`src/rtl/id_ex_operand_stage_if.sv`:
```
// Bundle of ID-side inputs, hazard/flush controls, forwarding sources and ALU-facing
// outputs of the ID/EX operand stage.
interface id_ex_operand_stage_if #(
    parameter int CNT_W = 16
);
    logic             id_valid;
    logic             id_ready;
    logic [3:0]       id_aluop;
    logic [4:0]       id_rs;
    logic [4:0]       id_rt;
    logic             id_use_rs;
    logic             id_use_rt;
    logic [31:0]      id_rs_data;
    logic [31:0]      id_rt_data;
    logic [31:0]      id_imm;
    logic             id_alusrc;
    logic [4:0]       id_dest;
    logic             id_regwr;
    logic             id_memrd;
    logic             ex_stall;
    logic             flush;
    logic [4:0]       mem_dest;
    logic             mem_regwr;
    logic [31:0]      mem_result;
    logic [4:0]       wb_dest;
    logic             wb_regwr;
    logic [31:0]      wb_data;
    logic             ex_valid;
    logic [3:0]       ex_aluop;
    logic [31:0]      port_a;
    logic [31:0]      port_b;
    logic [31:0]      ex_store_data;
    logic [4:0]       ex_dest;
    logic             ex_regwr;
    logic             ex_memrd;
    logic [CNT_W-1:0] stall_cnt;

    modport master (
        output id_valid, id_aluop, id_rs, id_rt, id_use_rs, id_use_rt,
               id_rs_data, id_rt_data, id_imm, id_alusrc, id_dest, id_regwr, id_memrd,
               ex_stall, flush, mem_dest, mem_regwr, mem_result, wb_dest, wb_regwr, wb_data,
        input  id_ready, ex_valid, ex_aluop, port_a, port_b, ex_store_data,
               ex_dest, ex_regwr, ex_memrd, stall_cnt
    );

    modport slave (
        input  id_valid, id_aluop, id_rs, id_rt, id_use_rs, id_use_rt,
               id_rs_data, id_rt_data, id_imm, id_alusrc, id_dest, id_regwr, id_memrd,
               ex_stall, flush, mem_dest, mem_regwr, mem_result, wb_dest, wb_regwr, wb_data,
        output id_ready, ex_valid, ex_aluop, port_a, port_b, ex_store_data,
               ex_dest, ex_regwr, ex_memrd, stall_cnt
    );
endinterface

```
`src/rtl/id_ex_operand_stage.sv`:
```
// ID/EX pipeline register feeding the ALU: holds raw regfile operands, forwards from
// EX/MEM and MEM/WB, inserts a one-cycle bubble on load-use and counts those stalls.
module id_ex_operand_stage #(
    parameter int CNT_W = 16
) (
    input  logic                  clk,
    input  logic                  rst,
    id_ex_operand_stage_if.slave  bus
);

    logic             valid_q;
    logic [3:0]       aluop_q;
    logic [4:0]       rs_q;
    logic [4:0]       rt_q;
    logic [31:0]      rs_data_q;
    logic [31:0]      rt_data_q;
    logic [31:0]      imm_q;
    logic             alusrc_q;
    logic [4:0]       dest_q;
    logic             regwr_q;
    logic             memrd_q;
    logic [CNT_W-1:0] cnt_q;

    logic             haz;
    logic [31:0]      fwd_rs;
    logic [31:0]      fwd_rt;

    // EX/MEM is the younger producer, so it wins over MEM/WB; r0 is never forwarded.
    function automatic logic [31:0] fwd(
        input logic [4:0]  r,
        input logic [31:0] v,
        input logic        m_wr,
        input logic [4:0]  m_dst,
        input logic [31:0] m_val,
        input logic        w_wr,
        input logic [4:0]  w_dst,
        input logic [31:0] w_val
    );
        logic [31:0] res;
        res = v;
        if (m_wr && (r != 5'd0) && (m_dst == r))
            res = m_val;
        else if (w_wr && (r != 5'd0) && (w_dst == r))
            res = w_val;
        return res;
    endfunction

    always_comb begin
        haz = valid_q && memrd_q && (dest_q != 5'd0) &&
              ((bus.id_use_rs && (bus.id_rs == dest_q)) ||
               (bus.id_use_rt && (bus.id_rt == dest_q)));
        fwd_rs = fwd(rs_q, rs_data_q, bus.mem_regwr, bus.mem_dest, bus.mem_result,
                     bus.wb_regwr, bus.wb_dest, bus.wb_data);
        fwd_rt = fwd(rt_q, rt_data_q, bus.mem_regwr, bus.mem_dest, bus.mem_result,
                     bus.wb_regwr, bus.wb_dest, bus.wb_data);
    end

    always_ff @(posedge clk) begin
        if (rst) begin
            valid_q   <= 1'b0;
            aluop_q   <= 4'd0;
            rs_q      <= 5'd0;
            rt_q      <= 5'd0;
            rs_data_q <= 32'd0;
            rt_data_q <= 32'd0;
            imm_q     <= 32'd0;
            alusrc_q  <= 1'b0;
            dest_q    <= 5'd0;
            regwr_q   <= 1'b0;
            memrd_q   <= 1'b0;
            cnt_q     <= '0;
        end else if (bus.flush) begin
            valid_q <= 1'b0;
            regwr_q <= 1'b0;
            memrd_q <= 1'b0;
        end else if (!bus.ex_stall) begin
            if (haz) begin
                valid_q <= 1'b0;
                regwr_q <= 1'b0;
                memrd_q <= 1'b0;
                if (bus.id_valid && (cnt_q != '1))
                    cnt_q <= cnt_q + 1'b1;
            end else begin
                valid_q   <= bus.id_valid;
                aluop_q   <= bus.id_aluop;
                rs_q      <= bus.id_rs;
                rt_q      <= bus.id_rt;
                rs_data_q <= bus.id_rs_data;
                rt_data_q <= bus.id_rt_data;
                imm_q     <= bus.id_imm;
                alusrc_q  <= bus.id_alusrc;
                dest_q    <= bus.id_dest;
                regwr_q   <= bus.id_regwr;
                memrd_q   <= bus.id_memrd;
            end
        end
    end

    assign bus.id_ready      = !bus.ex_stall && !haz;
    assign bus.ex_valid      = valid_q;
    assign bus.ex_aluop      = aluop_q;
    assign bus.port_a        = fwd_rs;
    assign bus.ex_store_data = fwd_rt;
    assign bus.port_b        = alusrc_q ? imm_q : fwd_rt;
    assign bus.ex_dest       = dest_q;
    assign bus.ex_regwr      = regwr_q && valid_q;
    assign bus.ex_memrd      = memrd_q && valid_q;
    assign bus.stall_cnt     = cnt_q;

endmodule

```
`src/flat_wrapper.sv`:
```
// flat-port wrapper written by rule: the top's interface ports become plain ports
module id_ex_operand_stage_flat 
#(
    parameter int CNT_W = 16
)
  (clk, rst, bus_id_valid, bus_id_aluop, bus_id_rs, bus_id_rt, bus_id_use_rs, bus_id_use_rt, bus_id_rs_data, bus_id_rt_data, bus_id_imm, bus_id_alusrc, bus_id_dest, bus_id_regwr, bus_id_memrd, bus_ex_stall, bus_flush, bus_mem_dest, bus_mem_regwr, bus_mem_result, bus_wb_dest, bus_wb_regwr, bus_wb_data, bus_id_ready, bus_ex_valid, bus_ex_aluop, bus_port_a, bus_port_b, bus_ex_store_data, bus_ex_dest, bus_ex_regwr, bus_ex_memrd, bus_stall_cnt);
  id_ex_operand_stage_if #(.CNT_W(CNT_W)) bus_i ();
  input  logic clk;
  input  logic rst;
  input wire logic [$bits(bus_i.id_valid)-1:0] bus_id_valid;
  input wire logic [$bits(bus_i.id_aluop)-1:0] bus_id_aluop;
  input wire logic [$bits(bus_i.id_rs)-1:0] bus_id_rs;
  input wire logic [$bits(bus_i.id_rt)-1:0] bus_id_rt;
  input wire logic [$bits(bus_i.id_use_rs)-1:0] bus_id_use_rs;
  input wire logic [$bits(bus_i.id_use_rt)-1:0] bus_id_use_rt;
  input wire logic [$bits(bus_i.id_rs_data)-1:0] bus_id_rs_data;
  input wire logic [$bits(bus_i.id_rt_data)-1:0] bus_id_rt_data;
  input wire logic [$bits(bus_i.id_imm)-1:0] bus_id_imm;
  input wire logic [$bits(bus_i.id_alusrc)-1:0] bus_id_alusrc;
  input wire logic [$bits(bus_i.id_dest)-1:0] bus_id_dest;
  input wire logic [$bits(bus_i.id_regwr)-1:0] bus_id_regwr;
  input wire logic [$bits(bus_i.id_memrd)-1:0] bus_id_memrd;
  input wire logic [$bits(bus_i.ex_stall)-1:0] bus_ex_stall;
  input wire logic [$bits(bus_i.flush)-1:0] bus_flush;
  input wire logic [$bits(bus_i.mem_dest)-1:0] bus_mem_dest;
  input wire logic [$bits(bus_i.mem_regwr)-1:0] bus_mem_regwr;
  input wire logic [$bits(bus_i.mem_result)-1:0] bus_mem_result;
  input wire logic [$bits(bus_i.wb_dest)-1:0] bus_wb_dest;
  input wire logic [$bits(bus_i.wb_regwr)-1:0] bus_wb_regwr;
  input wire logic [$bits(bus_i.wb_data)-1:0] bus_wb_data;
  output wire logic [$bits(bus_i.id_ready)-1:0] bus_id_ready;
  output wire logic [$bits(bus_i.ex_valid)-1:0] bus_ex_valid;
  output wire logic [$bits(bus_i.ex_aluop)-1:0] bus_ex_aluop;
  output wire logic [$bits(bus_i.port_a)-1:0] bus_port_a;
  output wire logic [$bits(bus_i.port_b)-1:0] bus_port_b;
  output wire logic [$bits(bus_i.ex_store_data)-1:0] bus_ex_store_data;
  output wire logic [$bits(bus_i.ex_dest)-1:0] bus_ex_dest;
  output wire logic [$bits(bus_i.ex_regwr)-1:0] bus_ex_regwr;
  output wire logic [$bits(bus_i.ex_memrd)-1:0] bus_ex_memrd;
  output wire logic [$bits(bus_i.stall_cnt)-1:0] bus_stall_cnt;
  assign bus_i.id_valid = bus_id_valid;
  assign bus_i.id_aluop = bus_id_aluop;
  assign bus_i.id_rs = bus_id_rs;
  assign bus_i.id_rt = bus_id_rt;
  assign bus_i.id_use_rs = bus_id_use_rs;
  assign bus_i.id_use_rt = bus_id_use_rt;
  assign bus_i.id_rs_data = bus_id_rs_data;
  assign bus_i.id_rt_data = bus_id_rt_data;
  assign bus_i.id_imm = bus_id_imm;
  assign bus_i.id_alusrc = bus_id_alusrc;
  assign bus_i.id_dest = bus_id_dest;
  assign bus_i.id_regwr = bus_id_regwr;
  assign bus_i.id_memrd = bus_id_memrd;
  assign bus_i.ex_stall = bus_ex_stall;
  assign bus_i.flush = bus_flush;
  assign bus_i.mem_dest = bus_mem_dest;
  assign bus_i.mem_regwr = bus_mem_regwr;
  assign bus_i.mem_result = bus_mem_result;
  assign bus_i.wb_dest = bus_wb_dest;
  assign bus_i.wb_regwr = bus_wb_regwr;
  assign bus_i.wb_data = bus_wb_data;
  assign bus_id_ready = bus_i.id_ready;
  assign bus_ex_valid = bus_i.ex_valid;
  assign bus_ex_aluop = bus_i.ex_aluop;
  assign bus_port_a = bus_i.port_a;
  assign bus_port_b = bus_i.port_b;
  assign bus_ex_store_data = bus_i.ex_store_data;
  assign bus_ex_dest = bus_i.ex_dest;
  assign bus_ex_regwr = bus_i.ex_regwr;
  assign bus_ex_memrd = bus_i.ex_memrd;
  assign bus_stall_cnt = bus_i.stall_cnt;
  id_ex_operand_stage #(.CNT_W(CNT_W)) u_core (.clk(clk), .rst(rst), .bus(bus_i));
endmodule
```
`config.mk`:
```
export PLATFORM = asap7
export DESIGN_NAME = id_ex_operand_stage_flat
export DESIGN_NICKNAME = d
export VERILOG_FILES = /design/src/rtl/id_ex_operand_stage_if.sv /design/src/rtl/id_ex_operand_stage.sv /design/src/flat_wrapper.sv
export SDC_FILE = /design/constraint.sdc
export NUM_CORES = 1
export LEC_CHECK = 0
export ABC_AREA = 1
export ABC_CLOCK_PERIOD_IN_PS = 640
export BUFFER_PORTS_ARGS = -buffer_cell BUFx2_ASAP7_75t_R
export CORE_MARGIN = 0.5
export CORE_UTILIZATION = 45
export CORNER = BC
export CTS_BUF_LIST = BUFx4_ASAP7_75t_R BUFx8_ASAP7_75t_R
export CTS_CLUSTER_DIAMETER = 25
export DETAILED_ROUTE_END_ITERATION = 12
export PLACE_DENSITY = 0.71
export SKIP_LAST_GASP = 1
export SLEW_MARGIN = 10
export SYNTH_ARGS = -nofsm -noshare
export SYNTH_HDL_FRONTEND = slang
export SYNTH_SLANG_ARGS = --single-unit
```
`constraint.sdc`:
```
# times in ps, capacitances in fF
create_clock -name clk -period 640 [get_ports clk]
set_clock_uncertainty 15 [all_clocks]
set_input_delay 64 -clock clk [delete_from_list [all_inputs] [get_ports clk]]
set_output_delay 64 -clock clk [all_outputs]
set_load 5 [all_outputs]
```
# Yosys cells after proc, flatten, opt, wreduce, memory -nomap -nowiden
# Cells that the tools add are included.
[word_totals]
register_bits = 135
output_inout_bits = 125
elab_cells = 56
[op_classes]
add_sub_neg = 1
n_eq_ne = 7
mux = 8
n_bitwise = 3
reduce_logical = 25
[op_table]
columns = ["op", "n"]
rows = [
  ["two-way mux 32 bit", 5],
  ["equality test 5 bit", 6],
  ["adder 16 x 1 -> 16 bit (second input constant)", 1],
  ["logical AND 1 bit", 16],
  ["!= test 16 bit (second input constant)", 1],
  ["nonzero test 5 bit", 3],
  ["AND reduction 4 bit", 1],
  ["two-way mux 1 bit", 3],
  ["NOT 1 bit", 3],
  ["AND reduction 3 bit", 1],
  ["logical NOT 1 bit", 2],
  ["OR reduction 2 bit", 1],
  ["logical OR 1 bit", 1],
]

# Logic depth before layout (Yosys ltp)
# Gate-level depths: netlist of run 1.
[logic_depth]
ltp_word = 6
ltp_mapped = 11
depth_no_buf = 9

# Worst setup path after synthesis of run 1
# Ideal clock, no wire load.
[synth_path]
kind = "register -> output"
start = "register u_core.rt_q[2]"
end = "output port bus_port_b[10]"
t_arrival_ps = 219.2
t_required_ps = 561.0
slack_ps = 341.8
stages_incl_launch_ff = 10
n_path_buf = 1
path_cell_list = "DFFHQNx1 -> AND3x1 -> AND3x1 -> NOR2x1 -> NAND2x1 -> INVx1 -> BUFx2 -> NAND2x1 -> OAI21x1 -> AOI21x1"
[synth_via]
elab_chain_len = 6
[synth_lines]
columns = ["element", "line", "rtl"]
rows = [
  ["start: declaration", "id_ex_operand_stage.sv:14", "logic [4:0] rt_q;"],
  ["start signal: assignment", "id_ex_operand_stage.sv:87", "rt_q <= bus.id_rt;"],
  ["nonzero test 5 bit", "id_ex_operand_stage.sv:41, id_ex_operand_stage.sv:43", ""],
  ["logical AND 1 bit (2 in a row)", "id_ex_operand_stage.sv:43", "else if (w_wr && (r != 5'd0) && (w_dst == r))"],
  ["two-way mux 32 bit", "id_ex_operand_stage.sv:43", ""],
  ["two-way mux 32 bit *", "id_ex_operand_stage.sv:41", "if (m_wr && (r != 5'd0) && (m_dst == r))"],
  ["two-way mux 32 bit *", "id_ex_operand_stage.sv:104", "assign bus.port_b = alusrc_q ? imm_q : fwd_rt;"],
  ["end: declaration", "flat_wrapper.sv:35", "output wire logic [$bits(bus_i.port_b)-1:0] bus_port_b;"],
]
# Every way passes the cells marked *; elsewhere a longest branch is shown, timed or not.

# Worst setup path after layout of run 1
[layout_path]
start = "register u_core.rt_q[2]"
end = "output port bus_port_b[18]"
# The elaborated chain is that of the path after synthesis.

==> metrics.yaml, run 1 <==
detailed_routing:
  wl_um: 3444
  routedLengthm2_um: 1348
  drt_iter0_markers: 231
  wl_m4_um: 420
  post_drt_wl_per_cell_um: 2.035
  wl_m3_um: 1558
  ant_nets: 0
  first_pass_iters: 3
  num_vias: 11804
  vias_per_cell: 6.976
  drc: 0
sta:
  hold_viol: 0
  finalSetupTns_ps: 0
  finalCritPeriodShare_pct: 81.78
  relSlewSlack_pct: 23.19
  drv_slew: 0
  setup_viol_count_final: 0
  fmaxAchievable_ghz: 1.911
  period_minus_slack_ps: 523.4
  rsz0062_at_grt: "no"
  worstMarginPinSlew_ps: 245.8
power_and_ir_drop:
  power_leakage_nw: 116.8
  power_density_nw_per_um2: 4877
  worst_ir_drop_vdd_mv: 1.651
synthesis:
  yosys_warnings: 1
  synth_area_leader_cell: "DFFHQNx1"
  syn-num-nets: 1496
  synth_top_area_share_pct: 27.34
  syn_inst: 1295
  synth.avg_cell_area_sq_um: 0.1112
  ys_ff_latch: 135
  synth_area_sq_um: 144.0
  synth.area.top_cells: "DFFHQNx1, OA21x2, AOI21x1"
  synth_cell_types: 29
  ys_seq_area_share_pct: 27.34
clock_tree:
  cts_buffer_depth: 2
  cts_tree: "done"
  clk_pin_slew_worst_paths_ps: 14
  cts_htree_levels: 4
  cts-buffers-inserted: 17
  postCtsSetupBuffers: 0
  clockRootBuffer: "BUFx4"
  clkSinkCount: 135
  postCtsResizedCells: 0
  ctsHoldBuffers: 0
  clk-insertion-delay-late_ps: 60
setup_path:
  crit_chain: "AND3x1 -> AND3x1 -> NOR2x1 -> NAND2x2 -> INVx2 -> NAND2x1 -> OAI21x1 -> AOI21x1 -> BUFx2"
  worstPathRequired_ps: 561
  cp_max_fo: 33
  critical_path_buf_inv_count: 2
  worstPathArrival_ps: 444
  crit_top_cell: "AND3x1"
  r2r_cells: 7
  cp.depth: 9
  max_stage_delay_ps: 95
  critical_path_class: "flop to output pin"
  start_kind: "flop"
  slowest_stage: "INVx2"
  critPathTopFamily: "simple AND/OR/NAND/NOR gates"
  critPathCaptureType: "output pin"
global_route:
  overflow: 0
  grt_pass1_wl_um: 5497
  gr-usage-all-layers_pct: 11.76
  grt_max_degree: 109
  grt_pass1_vias: 11265
place:
  hpwl_um: 2472
  gp_congestion: 0.5744
  port-buffer-count: 325
  place_area_sq_um: 165.4
floorplanning:
  start_util_pct: 45.34
  core_area_sq_um: 317.6
  num_io_pins: 326
  dieWidth_um: 18.89
  die_h_um: 18.89
  std_cell_rows: 66
  die_area_sq_um: 356.7
job:
  cap_violations: 0
finish:
  drive_above_1_share_pct: 45.96
  final_common_cell: "BUFx2"
  final_cell_mix: "BUFx2, INVx1, OA21x2, AOI21x1, DFFHQNx1"
  area_growth_pct: 18.01
  antenna_cells: 0
  fin_nets: 1749
  design_area_sq_um: 169.9
min_path:
  min_path_cells: 3
  hp-class: "primary input to flop"
status:
  status: "complete, no violations"
[stage by stage]
step                instances  total power [mW]  hold slack, ps  utilization [%]  setup slack [ps]
floorplan                1295            0.5002           30.68                -             341.8
global placement         1660            0.5624           32.35            52.08             176.0
detailed placement       1660            0.5632           32.24            52.08             174.6
CTS                      1691            0.8311           2.456            53.40             117.2
global route             1692            0.8509          0.9678            53.50             99.24
finish                   1692            0.8286           3.606            53.50             116.6
[synth_stat cells]
master / n
INVx1: 205
AOI22x1: 3
NAND2x1: 71
INVx2: 4
NOR2x2: 1
AND2x2: 69
AOI21x1: 155
OAI21x1: 83
BUFx2: 94
NAND3x1: 5
NAND2x2: 2
DFFHQNx1: 135
AO21x1: 5
OAI22x1: 1
BUFx6f: 1
XOR2x1: 2
AND4x1: 2
XOR2x2: 23
BUFx4f: 1
NOR3x2: 1
OA21x2: 200
NOR2x1: 59
AND3x1: 121
BUFx3: 6
OR4x1: 2
OR5x1: 1
OR2x2: 33
NOR3x1: 2
XNOR2x2: 8
[registers in the layout (all words and copies together), names as in the netlist]
name / flops
u_core.rt_data_q: 32
u_core.bus.ex_valid: 1
u_core.bus.stall_cnt: 16
u_core.rs_q: 5
u_core.bus.ex_dest: 5
u_core.memrd_q: 1
u_core.rs_data_q: 32
u_core.rt_q: 5
u_core.regwr_q: 1
u_core.alusrc_q: 1
u_core.imm_q: 32
u_core.bus.ex_aluop: 4
[final cells by class]
cell class / instances / area [sq um]
Fill cell: 1803 / 147.7
Inverter: 209 / 9.244
Timing Repair Buffer: 336 / 25.18
Sequential cell: 135 / 39.38
Clock inverter: 9 / 0.6269
Tap cell: 132 / 3.849
Multi-Input combinational cell: 849 / 88.06
Clock buffer: 22 / 3.558
[power breakdown]
part | switching (mW) | internal [mW] | total, mW
sequential | 0.0103 | 0.335 | 0.345
combinational | 0.108 | 0.101 | 0.209
clock | 0.126 | 0.148 | 0.274
total | 0.245 | 0.583 | 0.829
[metal layers]
metal / part of all wire, % / up-vias / GRT usage [%]
M1: - / 4676 / -
M2: 39 / 6223 / 27.60
M3: 45 / 737 / 22.01
M4: 12 / 168 / 4.927
M5: 3.3 / 0 / 2.998
M6: 0 / 0 / 0
M7: 0 / - / 0
[tightest hold or removal path, cell delays in order]
cell and delay, ps:
BUFx2 11, NAND2x1 9, AOI21x1 7
[cell families after synthesis]
group | synth area share (%)
AO/OA/AOI/OAI | 34.17
AND/OR/NAND/NOR | 23.10
buffers and inverters | 11.70
flip-flops | 27.34
XOR/XNOR | 3.696
[path summary, 6_finish.rpt]
kind / to / startpoint / slack [ps]
worst max register to register: u_core.rs_data_q[19] / u_core.bus.ex_dest[2] / 299
worst min-delay path: u_core.memrd_q / bus_id_memrd / 4
worst min register to register: u_core.memrd_q / u_core.memrd_q / 32
worst max-delay path: bus_port_b[18] / u_core.rt_q[2] / 117
No activity file was read; power rests on OpenSTA's default activity.
==> run 2, diff against run 1 <==
Settings changed: ABC_AREA 1 to 0, ABC_CLOCK_PERIOD_IN_PS 640 to 515, PLACE_DENSITY 0.71 to 0.72.
Clock period 640 ps to 515 ps, I/O delays scaled along.
==> run 2 against run 1 <==
Net effect:
- total power rose by 38%
- largest power group unchanged
- global-route usage rose by 1.8 points
- critical path depth fell by 2
- design area fell by 1.2%
- largest cell class unchanged
- synthesized cell count fell by 23%
- register-to-register slack got worse by 160 ps
- via count rose by 0.37%
==> metrics.yaml, run 2 <==
clock_tree:
  clkSinkCount: 135
  postCtsSetupBuffers: 0
  clk_pin_slew_worst_paths_ps: 15
  ctsHoldBuffers: 120
  cts_buffer_depth: 2
  clockRootBuffer: "BUFx4"
  clk-insertion-delay-late_ps: 59
  cts_tree: "done"
  cts_htree_levels: 4
  postCtsResizedCells: 0
  cts-buffers-inserted: 17
finish:
  antenna_cells: 0
  largestRegisters: "u_core.imm_q x32, u_core.rs_data_q x32, u_core.rt_data_q x32"
  nFillCells: 1560
  drive_above_1_share_pct: 46.46
  final_common_cell: "BUFx2"
  area_growth_pct: 26.25
  final_cell_mix: "BUFx2, DFFHQNx1, NOR2x1, AOI221x1, INVx1"
  fin_util_pct: 57.68
  fin_nets: 1574
place:
  hpwl_um: 2628
  gp_congestion: 0.6161
  port-buffer-count: 325
synthesis:
  synth.area.top_cells: "DFFHQNx1, AOI221x1, NOR2x1"
  ys_seq_area_share_pct: 29.59
  synthTopCellsByCount: "DFFHQNx1, NOR2x1, AOI221x1"
  synth.most_common_cell: "DFFHQNx1"
  synthArstFlopShare_pct: 0
  yosys_warnings: 1
  synth_top_area_share_pct: 29.59
  synth_area_leader_cell: "DFFHQNx1"
  synth_cell_types: 31
  syn_inst: 996
  synth_flop_cell: "DFFHQNx1"
  syn-num-nets: 1197
  synth.avg_cell_area_sq_um: 0.1336
  synth_area_sq_um: 133.0
  ys_ff_latch: 135
min_path:
  min_path_cells: 4
  min_from: "bus_id_rs_data[4]"
  hp-class: "primary input to flop"
  holdPathEnd: "u_core.rs_data_q[4]"
floorplanning:
  die_h_um: 18.19
  dieWidth_um: 18.19
  std_cell_rows: 63
  start_util_pct: 45.69
  die_area_sq_um: 331.0
  num_io_pins: 326
  core_area_sq_um: 291.2
setup_path:
  ff2ff_setup_slack_ps: 136
  startpoint: "u_core.rt_q[1]"
  cp_max_fo: 33
  start_kind: "flop"
  worstPathRequired_ps: 449
  rr_endpoint: "u_core.rt_data_q[0]"
  r2r_cells: 6
  critical_path_class: "flop to output pin"
  rr_startpoint: "u_core.bus.ex_dest[4]"
  worstPathArrival_ps: 386
  critPathCaptureType: "output pin"
global_route:
  grt_max_degree: 77
  grt_pass1_vias: 10886
  gr-usage-all-layers_pct: 13.55
  overflow: 0
  grt_pass1_wl_um: 5629
detailed_routing:
  post_drt_wl_per_cell_um: 2.501
  wl_um: 3782
  vias_per_cell: 7.836
  drc: 0
  num_vias: 11848
  first_pass_iters: 4
  drt_iter0_markers: 230
  ant_nets: 0
sta:
  fmaxAchievable_ghz: 2.210
  finalSetupTns_ps: 0
  period_minus_slack_ps: 452.4
  rsz0062_at_grt: "no"
  relSlewSlack_pct: 27.20
  hold_viol: 0
  drv_slew: 0
  setup_viol_count_final: 0
  finalCritPeriodShare_pct: 87.85
  worstMarginPinSlew_ps: 233.0
status:
  status: "complete, no violations"
power_and_ir_drop:
  power_density_nw_per_um2: 6802
  switchingPower_mw: 0.3911
  power_frac_clock_pct: 31.6
  power.internal_mw: 0.7512
  power_leakage_nw: 87.69
  worst_ir_drop_vdd_mv: 2.736
  seq_power_share_pct: 39.1
  p_sw_share_pct: 34.24
  comb_power_share_pct: 29.3
job:
  cap_violations: 0
## run 2: changes by cell type after synthesis, moves of 30 or more
cell	delta
AND2x2	-65
AND3x1	-108
AO21x1	+71
AOI21x1	-121
AOI221x1	+116
INVx1	-108
NAND2x1	-65
NOR2x1	+70
OA211x2	+37
OA21x2	-133
OAI21x1	-47
OAI22x1	+30
OR3x1	+39
## run 2: power groups by stage
stage | clock network (mW) | logic (mW) | registers (mW)
floorplan | 0 | 0.223 | 0.454
global placement | 0 | 0.311 | 0.458
detailed placement | 0 | 0.312 | 0.458
CTS | 0.364 | 0.333 | 0.446
global route | 0.375 | 0.346 | 0.447
finish | 0.361 | 0.335 | 0.446
## run 2: cell families after synthesis
group / count (synthesis) / share of synthesized area (%)
compound gates: 408 / 42.22
flops: 135 / 29.59
xor+xnor: 28 / 3.376
simple gates: 226 / 15.53
buf+inv: 199 / 9.283
## run 2: worst max path at each step
stage,to,cells past startpoint,slack (ps)
floorplan,bus_id_ready,8,225
global placement,bus_port_b[0],8,127
detailed placement,bus_port_b[6],8,127
CTS,bus_port_b[31],7,73
global route,bus_port_b[4],7,53
finish,bus_port_b[4],7,63
## run 2: metrics by stage
stage / power (mW) / std cells / cell area, sq um / hold WS [ps] / worst slack (ps)
finish: 1.142 / 1512 / 167.9 / 6.582 / 62.56
global route: 1.168 / 1512 / 167.9 / 2.942 / 53.29
CTS: 1.143 / 1512 / 167.9 / 4.048 / 72.59
detailed placement: 0.7697 / 1360 / 154.1 / 24.41 / 127.5
global placement: 0.7688 / 1360 / 154.1 / 24.76 / 127.3
floorplan: 0.6776 / 996 / 133.0 / 22.69 / 224.9
## run 2: critical path, stage by stage, from the launching register on
cell	delay (ps)
DFFHQNx1	52
XOR2x2	30
AND4x1	24
BUFx3	32
NAND2x1	80
OA211x2	53
OAI22x1	13
BUFx2	25
## run 2: cell type report
cell class,count,area [sq um],share of cell area (%)
clock buffers,18,3.076,1.832
clock inverters,14,2.056,1.224
inverters,97,4.243,2.526
multi-input cells,662,81.47,48.51
flip-flops and latches,135,39.37,23.44
well taps,126,3.674,2.188
repair buffers,460,34.06,20.28
## run 2: layer usage
| layer | routed length, um | vias to the layer above | part of all wire, % | global-route usage, % |
|---|---|---|---|---|
| M4 | 397 | 226 | 10 | 3.592 |
| M1 | - | 4393 | - | - |
| M3 | 1809 | 925 | 48 | 27.09 |
| M7 | 0 | - | 0 | 0 |
| M6 | 0 | 0 | 0 | 0 |
| M5 | 175 | 4 | 4.6 | 4.433 |
| M2 | 1400 | 6300 | 37 | 30.96 |
==> run 3, diff against run 2 <==
Settings changed: ABC_CLOCK_PERIOD_IN_PS 515 to 450.
Clock period 515 ps to 450 ps, I/O delays scaled along.
==> run 3 against run 2 <==
Net effect:
- die area is the same
- critical endpoint is now bus_port_a[2]
- cell count grew 4.4%
- sequential cell count unchanged
- total power grew 14%
- first-iteration DRC count up 1.7%
- largest power group unchanged
==> metrics.yaml, run 3 (synthesis results as in run 2) <==
finish:
  nFillCells: 1529
  area_growth_pct: 29.65
  fin_nets: 1641
  final_cell_mix: "BUFx2, DFFHQNx1, NOR2x1, AOI221x1, INVx1"
  design_area_sq_um: 172.5
  antenna_cells: 0
  final_common_cell: "BUFx2"
  seq_area_sq_um: 39.37
  drive_above_1_share_pct: 48.90
  multi_input_area_sq_um: 81.47
  largestRegisters: "u_core.imm_q x32, u_core.rs_data_q x32, u_core.rt_data_q x32"
clock_tree:
  cts_tree: "done"
  cts_buffer_depth: 2
  postCtsResizedCells: 0
  clk-insertion-delay-late_ps: 59
  cts-buffers-inserted: 17
  clkSinkCount: 135
  clockRootBuffer: "BUFx4"
  clk_pin_slew_worst_paths_ps: 14
  postCtsSetupBuffers: 0
  cts_htree_levels: 4
place:
  port-buffer-count: 325
  gp_congestion: 0.5763
  place_area_sq_um: 154.6
  hpwl_um: 2652
status:
  status: "complete, no violations"
setup_path:
  worstPathRequired_ps: 390
  crit_chain: "OAI21x1 -> AO21x1 -> BUFx3 -> NOR2x1 -> OA21x2 -> BUFx2"
  critPathCaptureType: "output pin"
  critical_path_class: "flop to output pin"
  max_stage_delay_ps: 86
  start_kind: "flop"
  cp_max_fo: 33
  worstPathArrival_ps: 333
  slowest_stage: "NOR2x1"
min_path:
  hp-class: "primary input to flop"
sta:
  period_minus_slack_ps: 392.9
  setup_viol_count_final: 0
  hold_viol: 0
  finalCritPeriodShare_pct: 87.30
  relSlewSlack_pct: 0.9280
  rsz0062_at_grt: "no"
  drv_slew: 0
  finalSetupTns_ps: 0
  worstMarginPinSlew_ps: 317.0
  fmaxAchievable_ghz: 2.545
detailed_routing:
  post_drt_wl_per_cell_um: 2.399
  ant_nets: 0
  drc: 0
  first_pass_iters: 4
  num_vias: 12269
  drt_iter0_markers: 234
  wl_um: 3785
  vias_per_cell: 7.775
floorplanning:
  std_cell_rows: 63
  dieWidth_um: 18.19
  die_h_um: 18.19
  die_area_sq_um: 331.0
  num_io_pins: 326
  core_area_sq_um: 291.2
  start_util_pct: 45.69
job:
  cap_violations: 0
global_route:
  grt_pass1_wl_um: 5684
  grt_max_degree: 74
  gr-usage-all-layers_pct: 13.53
  overflow: 0
  grt_pass1_vias: 11107
power_and_ir_drop:
  power_leakage_nw: 90.81
  power_density_nw_per_um2: 7582
  worst_ir_drop_vdd_mv: 2.523
## run 3: cell count changes in the layout (fill, tap and decap cells not counted), sizes merged
cell / previous run / this run
BUF: 478 / 545
CKINVDC: 3 / 2
## run 3: final timing paths
| check | depth (start not counted) | slack, ps | from | end |
|---|---|---|---|---|
| worst max register to register | 6 | 137 | u_core.bus.ex_dest[4] | u_core.rt_data_q[12] |
| worst max-delay path | 6 | 57 | u_core.rs_q[1] | bus_port_a[2] |
| worst min-delay path | 4 | 2 | bus_id_rt_data[24] | u_core.rt_data_q[24] |
| worst min register to register | 1 | 26 | u_core.bus.stall_cnt[15] | u_core.bus.stall_cnt[15] |
## run 3: stage by stage
| step | cells | setup WS, ps | util (%) | total power, mW | hold slack [ps] |
|---|---|---|---|---|---|
| CTS | 1551 | 62.26 | 58.55 | 1.300 | 0.003227 |
| finish | 1578 | 57.15 | 59.23 | 1.308 | 1.760 |
| floorplan | 996 | 166.4 | - | 0.7754 | 22.69 |
| detailed placement | 1366 | 120.8 | 53.09 | 0.8815 | 25.38 |
| global placement | 1366 | 123.4 | 53.09 | 0.8801 | 24.93 |
| global route | 1578 | 38.61 | 59.23 | 1.337 | 0.001908 |
## run 3: final cells by class
type / instances / area share, %
Tap cell: 126 / 2.130
Clock inverter: 13 / 0.9299
Inverter: 97 / 2.460
Clock buffer: 18 / 1.784
Timing Repair Buffer: 527 / 22.63
Sequential cell: 135 / 22.83
Multi-Input combinational cell: 662 / 47.24
## run 3: critical path, delay by kind of cell, from the launching register on
family,cells,cell delay (ps)
buffers and inverters,2,47
AO/OA/AOI/OAI,3,65
AND/OR/NAND/NOR,1,86
flip-flops,1,52
## run 3: power breakdown
| group | switching, mW | internal (mW) | total [mW] |
|---|---|---|---|
| Combinational | 0.210 | 0.187 | 0.397 |
| Clock | 0.205 | 0.195 | 0.400 |
| Sequential | 0.0267 | 0.484 | 0.510 |
## run 3: layer usage
metal / track usage, % / vias to the layer above / part of all wire [%] / wire length (um)
M3: 27.00 / 928 / 48 / 1822
M7: 0 / - / 0 / 0
M2: 31.53 / 6587 / 37 / 1414
M6: 0 / 0 / 0 / 0
M5: 3.594 / 6 / 4.0 / 152
M1: - / 4526 / - / -
M4: 3.820 / 222 / 10 / 396
## run 3: timing repair
action,CTS,global route
setup endpoints to repair,0,0
hold buffers,154,27
hold endpoints to repair,120,27
